File: src/rtl/dcc_packet_scheduler.sv
// DCC command scheduler: host-loaded command table with an urgent repeat queue,
// round-robin refresh of valid slots and idle-packet fallback.
module dcc_packet_scheduler #(
    parameter int unsigned DEPTH         = 16,
    parameter int unsigned URGENT_REPEAT = 3,
    parameter int unsigned UQ_DEPTH      = 4,
    parameter logic [15:0] IDLE_WORD     = 16'hFF00,
    localparam int unsigned AW           = $clog2(DEPTH),
    localparam int unsigned UQW          = $clog2(UQ_DEPTH)
) (
    input  logic          clk,
    input  logic          reset_n,
    input  logic          wr_valid,
    output logic          wr_ready,
    input  logic [AW-1:0] wr_slot,
    input  logic          wr_en,
    input  logic [15:0]   wr_word,
    input  logic [9:0]    cmd_index,
    output logic [31:0]   cmd_word,
    output logic [AW-1:0] cur_slot,
    output logic          cur_idle,
    output logic          cur_urgent,
    output logic [UQW:0]  uq_count
);

    localparam logic [3:0]   RPT_LAST = 4'(URGENT_REPEAT - 1);
    localparam logic [UQW:0] UQ_FULL  = (UQW+1)'(UQ_DEPTH);

    logic [DEPTH-1:0] valid_q;
    logic [15:0]      word_q   [DEPTH];
    logic [AW-1:0]    uq_mem_q [UQ_DEPTH];

    logic [UQW-1:0] rd_ptr_q, rd_ptr_d, wr_ptr_q, wr_ptr_d;
    logic [UQW:0]   cnt_q, cnt_d;
    logic [3:0]     rpt_q, rpt_d;
    logic [AW-1:0]  rr_q, rr_d;
    logic [9:0]     idx_q;
    logic [15:0]    word_out_q, word_out_d;
    logic [AW-1:0]  slot_q, slot_d;
    logic           idle_q, idle_d, urgent_q, urgent_d;

    logic          adv, accept, push, pop, uq_empty, head_ok, urgent_sel;
    logic [AW-1:0] head;
    logic          rf_found;
    logic [AW-1:0] rf_slot, cand;

    assign adv      = (cmd_index != idx_q);
    assign wr_ready = (cnt_q != UQ_FULL);
    assign accept   = wr_valid && wr_ready;
    assign push     = accept && wr_en;
    assign uq_empty = (cnt_q == '0);
    assign head     = uq_mem_q[rd_ptr_q];
    assign head_ok  = valid_q[head];

    // Selection uses pre-write table state; an invalid head is popped and the
    // packet falls through to refresh in the same advance.
    assign urgent_sel = adv && !uq_empty && head_ok;
    assign pop        = adv && !uq_empty && (!head_ok || rpt_q == RPT_LAST);

    always_comb begin
        rf_found = 1'b0;
        rf_slot  = '0;
        cand     = '0;
        for (int unsigned i = 1; i <= DEPTH; i++) begin
            cand = rr_q + AW'(i);
            if (!rf_found && valid_q[cand]) begin
                rf_found = 1'b1;
                rf_slot  = cand;
            end
        end
    end

    always_comb begin
        rd_ptr_d   = rd_ptr_q;
        wr_ptr_d   = wr_ptr_q;
        cnt_d      = cnt_q;
        rpt_d      = rpt_q;
        rr_d       = rr_q;
        word_out_d = word_out_q;
        slot_d     = slot_q;
        idle_d     = idle_q;
        urgent_d   = urgent_q;

        if (push) wr_ptr_d = wr_ptr_q + UQW'(1);
        if (pop)  rd_ptr_d = rd_ptr_q + UQW'(1);
        if (push && !pop)      cnt_d = cnt_q + (UQW+1)'(1);
        else if (pop && !push) cnt_d = cnt_q - (UQW+1)'(1);

        if (pop)             rpt_d = '0;
        else if (urgent_sel) rpt_d = rpt_q + 4'd1;

        if (adv) begin
            if (urgent_sel) begin
                word_out_d = word_q[head];
                slot_d     = head;
                idle_d     = 1'b0;
                urgent_d   = 1'b1;
            end else if (rf_found) begin
                word_out_d = word_q[rf_slot];
                slot_d     = rf_slot;
                rr_d       = rf_slot;
                idle_d     = 1'b0;
                urgent_d   = 1'b0;
            end else begin
                word_out_d = IDLE_WORD;
                slot_d     = '0;
                idle_d     = 1'b1;
                urgent_d   = 1'b0;
            end
        end
    end

    always_ff @(posedge clk) begin
        if (!reset_n) begin
            valid_q    <= '0;
            rd_ptr_q   <= '0;
            wr_ptr_q   <= '0;
            cnt_q      <= '0;
            rpt_q      <= '0;
            rr_q       <= '1;
            idx_q      <= '0;
            word_out_q <= IDLE_WORD;
            slot_q     <= '0;
            idle_q     <= 1'b1;
            urgent_q   <= 1'b0;
        end else begin
            if (accept) begin
                valid_q[wr_slot] <= wr_en;
                if (wr_en) word_q[wr_slot] <= wr_word;
            end
            if (push) uq_mem_q[wr_ptr_q] <= wr_slot;
            rd_ptr_q   <= rd_ptr_d;
            wr_ptr_q   <= wr_ptr_d;
            cnt_q      <= cnt_d;
            rpt_q      <= rpt_d;
            rr_q       <= rr_d;
            idx_q      <= cmd_index;
            word_out_q <= word_out_d;
            slot_q     <= slot_d;
            idle_q     <= idle_d;
            urgent_q   <= urgent_d;
        end
    end

    assign cmd_word   = {16'h0000, word_out_q};
    assign cur_slot   = slot_q;
    assign cur_idle   = idle_q;
    assign cur_urgent = urgent_q;
    assign uq_count   = cnt_q;

endmodule

File: config.mk
export PLATFORM = asap7
export DESIGN_NAME = dcc_packet_scheduler
export DESIGN_NICKNAME = d
export VERILOG_FILES = /design/src/rtl/dcc_packet_scheduler.sv
export SDC_FILE = /design/constraint.sdc
export NUM_CORES = 1
export LEC_CHECK = 0
export BUFFER_PORTS_ARGS = -buffer_cell BUFx3_ASAP7_75t_R
export CAP_MARGIN = 20
export CORE_UTILIZATION = 35
export CORNER = TC
export CTS_CLUSTER_SIZE = 8
export DETAILED_ROUTE_END_ITERATION = 16
export GPL_ROUTABILITY_DRIVEN = 0
export GPL_TIMING_DRIVEN = 0
export PLACE_DENSITY_LB_ADDON = 0.15
export SYNTH_ARGS = -nofsm -noshare
export SYNTH_HDL_FRONTEND = slang
export SYNTH_SLANG_ARGS = --single-unit
File: constraint.sdc
# times in ps, capacitances in fF
create_clock -name clk -period 610 [get_ports clk]
set_clock_uncertainty 5 [all_clocks]
set_input_delay 30.5 -clock clk [delete_from_list [all_inputs] [get_ports clk]]
set_output_delay 30.5 -clock clk [all_outputs]
set_load 0.5 [all_outputs]
==> results of run 1 <==
through the flow:
stage | TNS [ps] | area [um^2] | setup WS [ps] | hold slack, ps | utilization
after floorplan | -270 | 311 | -19.7 | 32.5 | -
after global placement | -1648 | 324 | -102 | 49.9 | 0.370
after detailed placement | -1697 | 324 | -104 | 50.3 | 0.370
after CTS | -804 | 354 | -57.3 | 0.198 | 0.405
after global routing | -1082 | 356 | -73.0 | 0.518 | 0.407
final | -951 | 356 | -65.1 | 4.92 | 0.407
area by class of cell:
class | instances | area (um^2) | area share
Clock inverter | 3 | 0.394 | 0.00111
Sequential cell | 337 | 98.3 | 0.276
Tie cell | 16 | 0.700 | 0.00197
Inverter | 88 | 3.95 | 0.0111
Buffer | 240 | 21.6 | 0.0607
Tap cell | 273 | 7.96 | 0.0224
Clock buffer | 50 | 15.1 | 0.0423
Multi-Input combinational cell | 1935 | 190 | 0.534
Timing Repair Buffer | 220 | 18.0 | 0.0505
state kept, by name, summed over array words and instances, names as in the netlist, named ones only:
register	cells
word_out_q	16
uq_count	3
rd_ptr_q	2
rpt_q	4
word_q	256
cur_idle	1
cur_urgent	1
idx_q	10
uq_mem_q	16
cur_slot	4
valid_q	16
rr_q	4
wr_ptr_q	2
metal layers:
metal,wire length (um),global-route usage,up-vias
M7,0,0,-
M6,3,0,0
M5,389,0.0289,6
M4,1270,0.0388,288
M3,5770,0.287,2263
M2,4280,0.299,15300
M1,-,-,9630
worst max-delay path: stages (launching register included):
cell and delay, ps:
DFFHQNx1 60, BUFx6f 30, BUFx12f 23, INVx6 13, AOI211x1 31, BUFx3 30, OA33x2 45, AND2x2 33
OR5x1 48, OR5x1 51, OA21x2 31, AO32x1 39, BUFx6f 26, AND4x1 24, BUFx3 32, AND2x2 26
OR4x1 40, OA221x2 35, OAI22x1 15
synth_stat cells (5+ instances only):
| library cell | count | area (um^2) |
|---|---|---|
| OAI22x1 | 9 | 1.31 |
| AND2x2 | 271 | 23.7 |
| OA211x2 | 144 | 16.8 |
| OR2x2 | 24 | 2.10 |
| OA222x2 | 8 | 1.40 |
| NAND3x1 | 11 | 1.76 |
| OAI21x1 | 27 | 3.15 |
| OA33x2 | 7 | 1.02 |
| AOI21x1 | 17 | 1.98 |
| AO32x1 | 12 | 1.40 |
| AND3x1 | 152 | 13.3 |
| BUFx3 | 11 | 0.962 |
| AO221x1 | 18 | 2.62 |
| AOI211x1 | 7 | 1.22 |
| BUFx2 | 214 | 15.6 |
| OA21x2 | 49 | 5.00 |
| XNOR2x2 | 25 | 4.01 |
| AO211x2 | 16 | 3.73 |
| BUFx4f | 7 | 0.816 |
| OA221x2 | 5 | 1.17 |
| NOR2x1 | 280 | 24.5 |
| INVx1 | 86 | 3.76 |
| BUFx6f | 7 | 1.02 |
| OR4x1 | 53 | 5.41 |
| NOR3x1 | 8 | 1.28 |
| AO31x2 | 6 | 1.40 |
| AND4x1 | 43 | 4.39 |
| XOR2x2 | 5 | 0.802 |
| AO21x1 | 444 | 38.8 |
| OR3x1 | 130 | 11.4 |
| DFFHQNx1 | 337 | 98.3 |
| NAND2x1 | 145 | 12.7 |
logic make-up after synthesis:
family / Yosys count / share of synthesized area
xor+xnor: 30 / 0.0155
other cells: 1 / 0.000141
buf+inv: 328 / 0.0723
flops: 337 / 0.317
compound gates: 779 / 0.267
simple gates: 1124 / 0.327
fa+ha+maj: 1 / 0.000659
worst paths after layout:
kind | from | depth (start not counted) | slack (ps) | end
setup / recovery | rr_q[1] | 18 | -65 | word_out_q[4]
hold / removal | wr_word[8] | 4 | 5 | word_q[7][8]
setup reg to reg | rr_q[1] | 18 | -65 | word_out_q[4]
hold reg to reg | uq_mem_q[2][0] | 1 | 50 | uq_mem_q[2][0]
repair_timing:
action	CTS	global route
endpoints found under the hold margin	246	0
pin swaps	39	15
endpoints found under the setup margin	22	22
setup buffers	36	7
hold buffers	113	0
gates cloned	7	0
resized for setup	95	13
==> metrics.cfg, run 1 <==
[worst_setup_path]
cp.arrival_ps = 747
end_kind = flip-flop
cp-start-kind = flip-flop
required_ps = 682
worstSetupPathType = flip-flop to flip-flop
worstPathMaxFanout = 10

[layout]
layout_common_cells = AO21x1 (444), DFFHQNx1 (337), BUFx2 (294), NOR2x1 (280), AND2x2 (268)
layout-drive-gt1-share = 0.378
fin_nets = 2921
stdcell_count = 3162
areaGrowthSynthToFinish_pct = 14.8
nFillCells = 4363
antennaDiodeCount = 0
layout_commonest_cell = AO21x1

[run]
drv_cap = 0

[clocking]
cts_root_buffer = BUFx8
htreeDepth = 2
cts_tree = built
clock_latency_ps = 101
numCtsBuffers = 48
clkSinkCount = 337
cts_max_path_buffers = 3
clk_pin_slew_ps = 11

[sta]
worst_pin_slew_ps = 118
layout_setup_ws_ps = -65.1
max_freq_ghz = 1.48
setup_violations = 16
period_share = 1.11
grt_setup_unrepaired = true
finalHoldViolCount = 0
min_period_ps = 675
timing.slew.headroom = 0.632
slew_violations = 0

[drt]
via_count = 27500
ant_nets = 0
drtIter0Drc = 611
firstDrtPassIters = 4
drc_errors = 0
vias_per_cell = 8.70
wl_mm = 11.7
wl_per_cell_um = 3.70

[placed_design]
port_buffers = 58
hpwlAfterDp_mm = 8.58
dp_cells = 2946

[outcome]
violations = setup timing
outcome = complete, but fails checks

[global_routing]
grtUsageTotal = 0.135
grt_pass1_wl_mm = 16.0
gr-total-overflow = 0
grt_max_degree = 13
grt_pass1_vias = 23600

[floorplanning]
start_util = 0.354
std_cell_rows = 109
ios = 76
die-area_mm2 = 0.00101
core_um2 = 874
fp.dieH_um = 31.8
die_w_um = 31.8

[synthesis]
async_reset_ff_frac = 0
syn-cell-area_um2 = 310
seq_area_frac_synth = 0.317
ys_warn_count = 1
ys_dominant_reg_cell = DFFHQNx1
synth_area_per_cell_um2 = 0.119
netlist_instances = 2600
ys_types = 44
synth-seq-cells = 337

[worst_hold_path]
hold_class = input port to flip-flop

Power of run 1 is not shown: default switching activity piles up to over one toggle a cycle in this logic, so the estimate is an artifact.
==> run 2: changes to the inputs <==
--- a/config.mk
+++ b/config.mk
@@ -10,4 +10,5 @@
 export CORE_UTILIZATION = 35
 export CORNER = TC
+export CTS_BUF_LIST = BUFx2_ASAP7_75t_R
 export CTS_CLUSTER_SIZE = 8
 export DETAILED_ROUTE_END_ITERATION = 16
==> constraint.sdc (replaced) <==
# times in ps, capacitances in fF
create_clock -name clk -period 610 [get_ports clk]
set_clock_uncertainty 5 [all_clocks]
set_input_delay 122 -clock clk [delete_from_list [all_inputs] [get_ports clk]]
set_output_delay 122 -clock clk [all_outputs]
set_load 0.5 [all_outputs]
==> metrics.cfg, run 2 (synthesis gave the netlist of run 1 again) <==
[outcome]
outcome = complete, but fails checks  ; unchanged
violations = setup timing  ; unchanged

[floorplanning]
start_util = 0.354  ; unchanged
die-area_mm2 = 0.00101  ; unchanged
std_cell_rows = 109  ; unchanged
ios = 76  ; unchanged
core_um2 = 874  ; unchanged
die_w_um = 31.8  ; unchanged
fp.dieH_um = 31.8  ; unchanged

[worst_setup_path]
r2r-end = word_out_q[4]  ; unchanged
required_ps = 701  ; was 682 ps
end_kind = flip-flop  ; unchanged
rrSetupSlack_ps = -62  ; was -65 ps
cp-start-kind = flip-flop  ; unchanged
r2r_start = rr_q[1]  ; unchanged
cp.arrival_ps = 763  ; was 747 ps
worstSetupPathType = flip-flop to flip-flop  ; unchanged
worstPathMaxFanout = 10  ; unchanged
ff2ff_path_depth = 17  ; was 18

[placed_design]
hpwlAfterDp_mm = 8.58  ; unchanged
port_buffers = 58  ; unchanged
placed_cell_area_um2 = 324  ; unchanged

[global_routing]
gr-total-overflow = 0  ; unchanged
grt_pass1_wl_mm = 15.8  ; was 16.0 mm
grt_max_degree = 12  ; was 13
grt_pass1_vias = 23200  ; was 23600
grtUsageTotal = 0.134  ; was 0.135

[clocking]
htreeDepth = 3  ; was 2
clk_pin_slew_ps = 27  ; was 11 ps
cts_max_path_buffers = 3  ; unchanged
clkSinkCount = 337  ; unchanged
cts_tree = built  ; unchanged
cts_root_buffer = BUFx2  ; was BUFx8
numCtsBuffers = 67  ; was 48
cts.hold.buffers_added = 0  ; was 113
clock_latency_ps = 113  ; was 101 ps

[layout]
layout-drive-gt1-share = 0.370  ; was 0.378
layout_common_cells = AO21x1 (444), DFFHQNx1 (337), NOR2x1 (280), BUFx2 (279), AND2x2 (266)  ; was AO21x1 (444), DFFHQNx1 (337), BUFx2 (294), NOR2x1 (280), AND2x2 (268)
ff_latch_area_um2 = 98.3  ; unchanged
largest_reg_flops = 256  ; unchanged
nFillCells = 4461  ; was 4363
layout_commonest_cell = AO21x1  ; unchanged
multi_input_area_um2 = 190  ; about the same
areaGrowthSynthToFinish_pct = 10.2  ; was 14.8%
final_core_util = 0.391  ; was 0.407
antennaDiodeCount = 0  ; unchanged
fin_nets = 2839  ; was 2921
largest-register = word_q  ; unchanged
fin_area_um2 = 341  ; was 356 um^2

[sta]
period_share = 1.10  ; was 1.11
slew_violations = 0  ; unchanged
fin_tns_setup_ps = -859  ; was -951 ps
min_period_ps = 672  ; was 675 ps
worst_pin_slew_ps = 122  ; was 118 ps
timing.slew.headroom = 0.619  ; was 0.632
grt_setup_unrepaired = true  ; unchanged
max_freq_ghz = 1.49  ; was 1.48 GHz
finalHoldViolCount = 0  ; unchanged
setup_violations = 16  ; unchanged
layout_setup_ws_ps = -62.5  ; was -65.1 ps

[drt]
firstDrtPassIters = 6  ; was 4
highest_layer = M6  ; unchanged
via_count = 27100  ; was 27500
ant_nets = 0  ; unchanged
m4_length_mm = 1.31  ; was 1.27 mm
wl_mm = 11.6  ; was 11.7 mm
drtIter0Drc = 651  ; was 611
wl_per_cell_um = 3.71  ; was 3.70 um
vias_per_cell = 8.66  ; was 8.70
wl_m2_mm = 4.21  ; was 4.28 mm
drc_errors = 0  ; unchanged
wl_m3_mm = 5.70  ; was 5.77 mm

[worst_hold_path]
min-delay-start = cmd_index[1]  ; was wr_word[8]
hold_class = input port to flip-flop  ; unchanged
whs_endpoint = idx_q[1]  ; was word_q[7][8]
hold_path_depth = 2  ; was 4

[run]
drv_cap = 0  ; unchanged

==> run 2: critical path: stages, from the launching register on <==
cell,delay (ps)
DFFHQNx1,60
BUFx6f,29
NAND2x1,22
XNOR2x2,40
BUFx3,28
OR3x1,34
OA211x2,47
OR5x1,55
OR5x1,51
OA21x2,31
AO32x1,39
BUFx6f,27
AND4x1,26
BUFx6f,24
AND2x2,23
OR4x1,43
OA221x2,42
OAI22x1,14
==> run 2: worst max path at each step <==
| stage | end | from | cells past startpoint | slack, ps |
|---|---|---|---|---|
| after global routing | word_out_q[3] | rr_q[1] | 18 | -76 |
| after floorplan | word_out_q[15] | rr_q[0] | 17 | -20 |
| final | word_out_q[4] | rr_q[1] | 17 | -62 |
| after detailed placement | word_out_q[12] | rr_q[0] | 17 | -104 |
| after global placement | word_out_q[12] | rr_q[0] | 17 | -102 |
| after CTS | word_out_q[4] | rr_q[1] | 18 | -57 |
==> run 2: area by class of cell <==
| class | instances | share of cell area |
|---|---|---|
| repair buffers | 119 | 0.0319 |
| clock buffers | 99 | 0.0211 |
| flip-flops and latches | 337 | 0.288 |
| well taps | 273 | 0.0233 |
| multi-input cells | 1935 | 0.556 |
| clock inverters | 19 | 0.00333 |
| plain buffers | 240 | 0.0628 |
| tie cells | 16 | 0.00205 |
| inverters | 88 | 0.0117 |
==> run 2: per-stage QoR <==
| stage | hold WS (ps) | cells | worst slack [ps] |
|---|---|---|---|
| after CTS | 12.6 | 3106 | -56.5 |
| after floorplan | 48.6 | 2615 | -19.7 |
| after global placement | 50.4 | 2946 | -102 |
| final | 22.4 | 3126 | -62.5 |
| after global routing | 3.45 | 3126 | -76.1 |
| after detailed placement | 50.9 | 2946 | -104 |
==> run 2: routing by layer <==
layer,global-route usage,vias to the layer above
M1,-,9512
M2,0.290,15000
M3,0.281,2261
M4,0.0446,273
M5,0.0329,4
M6,0,0
M7,0,-
==> run 2: timing repair <==
item,in CTS,in global routing
cloned,5,3
resized for setup,85,28
setup endpoints to repair,22,20
setup buffers,37,18
pin swaps,24,25
Power of run 2 is left out for the same reason.
==> run 3: changes to the inputs <==
--- a/config.mk
+++ b/config.mk
@@ -7,6 +7,5 @@
 export LEC_CHECK = 0
 export BUFFER_PORTS_ARGS = -buffer_cell BUFx3_ASAP7_75t_R
-export CAP_MARGIN = 20
-export CORE_UTILIZATION = 35
+export CORE_UTILIZATION = 58
 export CORNER = TC
 export CTS_BUF_LIST = BUFx2_ASAP7_75t_R
==> constraint.sdc (replaced) <==
# times in ps, capacitances in fF
create_clock -name clk -period 610 [get_ports clk]
set_clock_uncertainty 5 [all_clocks]
set_input_delay 30.5 -clock clk [delete_from_list [all_inputs] [get_ports clk]]
set_output_delay 30.5 -clock clk [all_outputs]
set_load 0.5 [all_outputs]
==> metrics.cfg, run 3 (synthesis gave the netlist of run 1 again) <==
[sta]
setup_violations = 16  ; unchanged
worst_pin_slew_ps = 106  ; was 122 ps
timing.slew.headroom = 0.670  ; was 0.619
slew_violations = 0  ; unchanged
grt_setup_unrepaired = true  ; unchanged
finalHoldViolCount = 0  ; unchanged
period_share = 1.10  ; about the same
max_freq_ghz = 1.49  ; about the same
min_period_ps = 671  ; was 672 ps
layout_setup_ws_ps = -61.4  ; was -62.5 ps

[layout]
layout_commonest_cell = AO21x1  ; unchanged
areaGrowthSynthToFinish_pct = 12.2  ; was 10.2%
stdcell_count = 3156  ; was 3126
largest-register = word_q  ; unchanged
nFillCells = 2858  ; was 4461
multi_input_area_um2 = 190  ; about the same
largest_reg_flops = 256  ; unchanged
fin_nets = 2983  ; was 2839
layout-drive-gt1-share = 0.398  ; was 0.370
antennaDiodeCount = 0  ; unchanged
fin_area_um2 = 347  ; was 341 um^2
ff_latch_area_um2 = 98.3  ; unchanged
layout_common_cells = AO21x1 (444), BUFx2 (438), DFFHQNx1 (337), NOR2x1 (280), AND2x2 (267)  ; was AO21x1 (444), DFFHQNx1 (337), NOR2x1 (280), BUFx2 (279), AND2x2 (266)

[floorplanning]
std_cell_rows = 85  ; was 109
start_util = 0.585  ; was 0.354
core_um2 = 529  ; was 874 um^2
die-area_um2 = 631  ; was 0.00101 mm^2
ios = 76  ; unchanged
fp.dieH_um = 25.1  ; was 31.8 um
die_w_um = 25.1  ; was 31.8 um

[placed_design]
placed_cell_area_um2 = 321  ; was 324 um^2
port_buffers = 58  ; unchanged
dp_slack_ps = -92.5  ; was -104 ps
dp_cells = 2843  ; was 2946
hpwlAfterDp_mm = 7.44  ; was 8.58 mm

[drt]
highest_layer = M6  ; unchanged
drtIter0Drc = 737  ; was 651
drc_errors = 0  ; unchanged
via_count = 28000  ; was 27100
wl_mm = 10.3  ; was 11.6 mm
wl_per_cell_um = 3.28  ; was 3.71 um
vias_per_cell = 8.88  ; was 8.66
firstDrtPassIters = 7  ; was 6
wl_m2_mm = 3.18  ; was 4.21 mm
m4_length_mm = 1.93  ; was 1.31 mm
ant_nets = 0  ; unchanged
wl_m3_mm = 4.75  ; was 5.70 mm

[clocking]
clock_latency_ps = 124  ; was 113 ps
cts_max_path_buffers = 3  ; unchanged
htreeDepth = 2  ; was 3
clkSinkCount = 337  ; unchanged
cts_tree = built  ; unchanged
cts_root_buffer = BUFx2  ; unchanged
clk_pin_slew_ps = 26  ; was 27 ps
numCtsBuffers = 59  ; was 67

[global_routing]
grt_max_degree = 17  ; was 12
grtUsageTotal = 0.187  ; was 0.134
grt_pass1_wl_mm = 14.4  ; was 15.8 mm
gr-total-overflow = 0  ; unchanged
grt_pass1_vias = 24000  ; was 23200

[outcome]
violations = setup timing  ; unchanged
outcome = complete, but fails checks  ; unchanged

[worst_setup_path]
path_cells = BUFx3, BUFx6f, OR3x2, XNOR2x2, AND4x1, AOI211x1, OR4x1, OR4x1, BUFx6f, OA211x2, AO32x1, BUFx6f, NAND2x2, BUFx6f, OA211x2, NOR3x1, AO32x1, OR4x1  ; was BUFx6f, NAND2x1, XNOR2x2, BUFx3, OR3x1, OA211x2, OR5x1, OR5x1, OA21x2, AO32x1, BUFx6f, AND4x1, BUFx6f, AND2x2, OR4x1, OA221x2, OAI22x1
cp-start-kind = flip-flop  ; unchanged
crit_path_frequent_cell = BUFx6f  ; unchanged
cp_slowest_cell = DFFHQNx1  ; unchanged
worstSetupPathType = flip-flop to flip-flop  ; unchanged
r2r_start = rr_q[1]  ; unchanged
required_ps = 709  ; was 701 ps
max_stage_delay_ps = 60  ; about the same
cp.arrival_ps = 770  ; was 763 ps
startpoint = rr_q[1]  ; unchanged
worstPathMaxFanout = 8  ; was 10
end_kind = flip-flop  ; unchanged

[worst_hold_path]
min-delay-start = wr_word[11]  ; was cmd_index[1]
hold_class = input port to flip-flop  ; unchanged

[run]
drv_cap = 0  ; unchanged

==> run 3: changes by cell type in the layout (fill, tap and decap cells not counted), sizes merged <==
cell / previous run / this run
CKINVDC: 0 / 1
INV: 107 / 105
BUF: 458 / 592
==> run 3: area by class of cell <==
cell class / instances / area share
Tap cell: 170 / 0.0143
Tie cell: 16 / 0.00201
Clock inverter: 18 / 0.00323
Timing Repair Buffer: 271 / 0.0621
Inverter: 88 / 0.0120
Multi-Input combinational cell: 1935 / 0.546
Sequential cell: 337 / 0.283
Clock buffer: 81 / 0.0170
Buffer: 240 / 0.0605
==> run 3: path summary, 6_finish.rpt <==
path / to / slack [ps] / cells past startpoint
hold reg to reg: uq_mem_q[2][0] / 51 / 1
setup / recovery: word_out_q[10] / -61 / 18
hold / removal: word_q[6][11] / 8 / 6
setup reg to reg: word_out_q[10] / -61 / 18
==> run 3: layer usage <==
| metal | vias up | track usage |
|---|---|---|
| M7 | - | 0 |
| M6 | 0 | 0 |
| M5 | 34 | 0.0554 |
| M4 | 418 | 0.0819 |
| M3 | 3096 | 0.364 |
| M2 | 14700 | 0.416 |
| M1 | 9789 | - |
==> run 3: what timing repair did <==
| item | 4_1_cts | 5_1_grt |
|---|---|---|
| pin swaps | 11 | 26 |
| cloned | 4 | 2 |
| setup endpoints to repair | 21 | 20 |
| hold buffers | 165 | 7 |
| gates resized for setup | 63 | 29 |
| setup buffers | 18 | 18 |
| endpoints found under the hold margin | 300 | 20 |
==> run 3: worst max-delay path, delay by kind of cell, from the launching register on <==
| family | cells | cell delay [ps] |
|---|---|---|
| and+or+nand+nor | 7 | 266 |
| AOI/OAI and AO/OA | 5 | 150 |
| buffers and inverters | 5 | 128 |
| DFF | 1 | 60 |
| xor gates and xnor gates | 1 | 39 |
==> run 3: metrics by stage <==
stage,TNS (ps),hold WS (ps),util
floorplan,-270,32.5,-
global placement,-1318,49.8,0.606
detailed placement,-1480,49.8,0.606
CTS,-650,0.0300,0.650
global route,-1044,1.14,0.657
finish,-876,7.61,0.657
Power of run 3 is left out for the same reason.
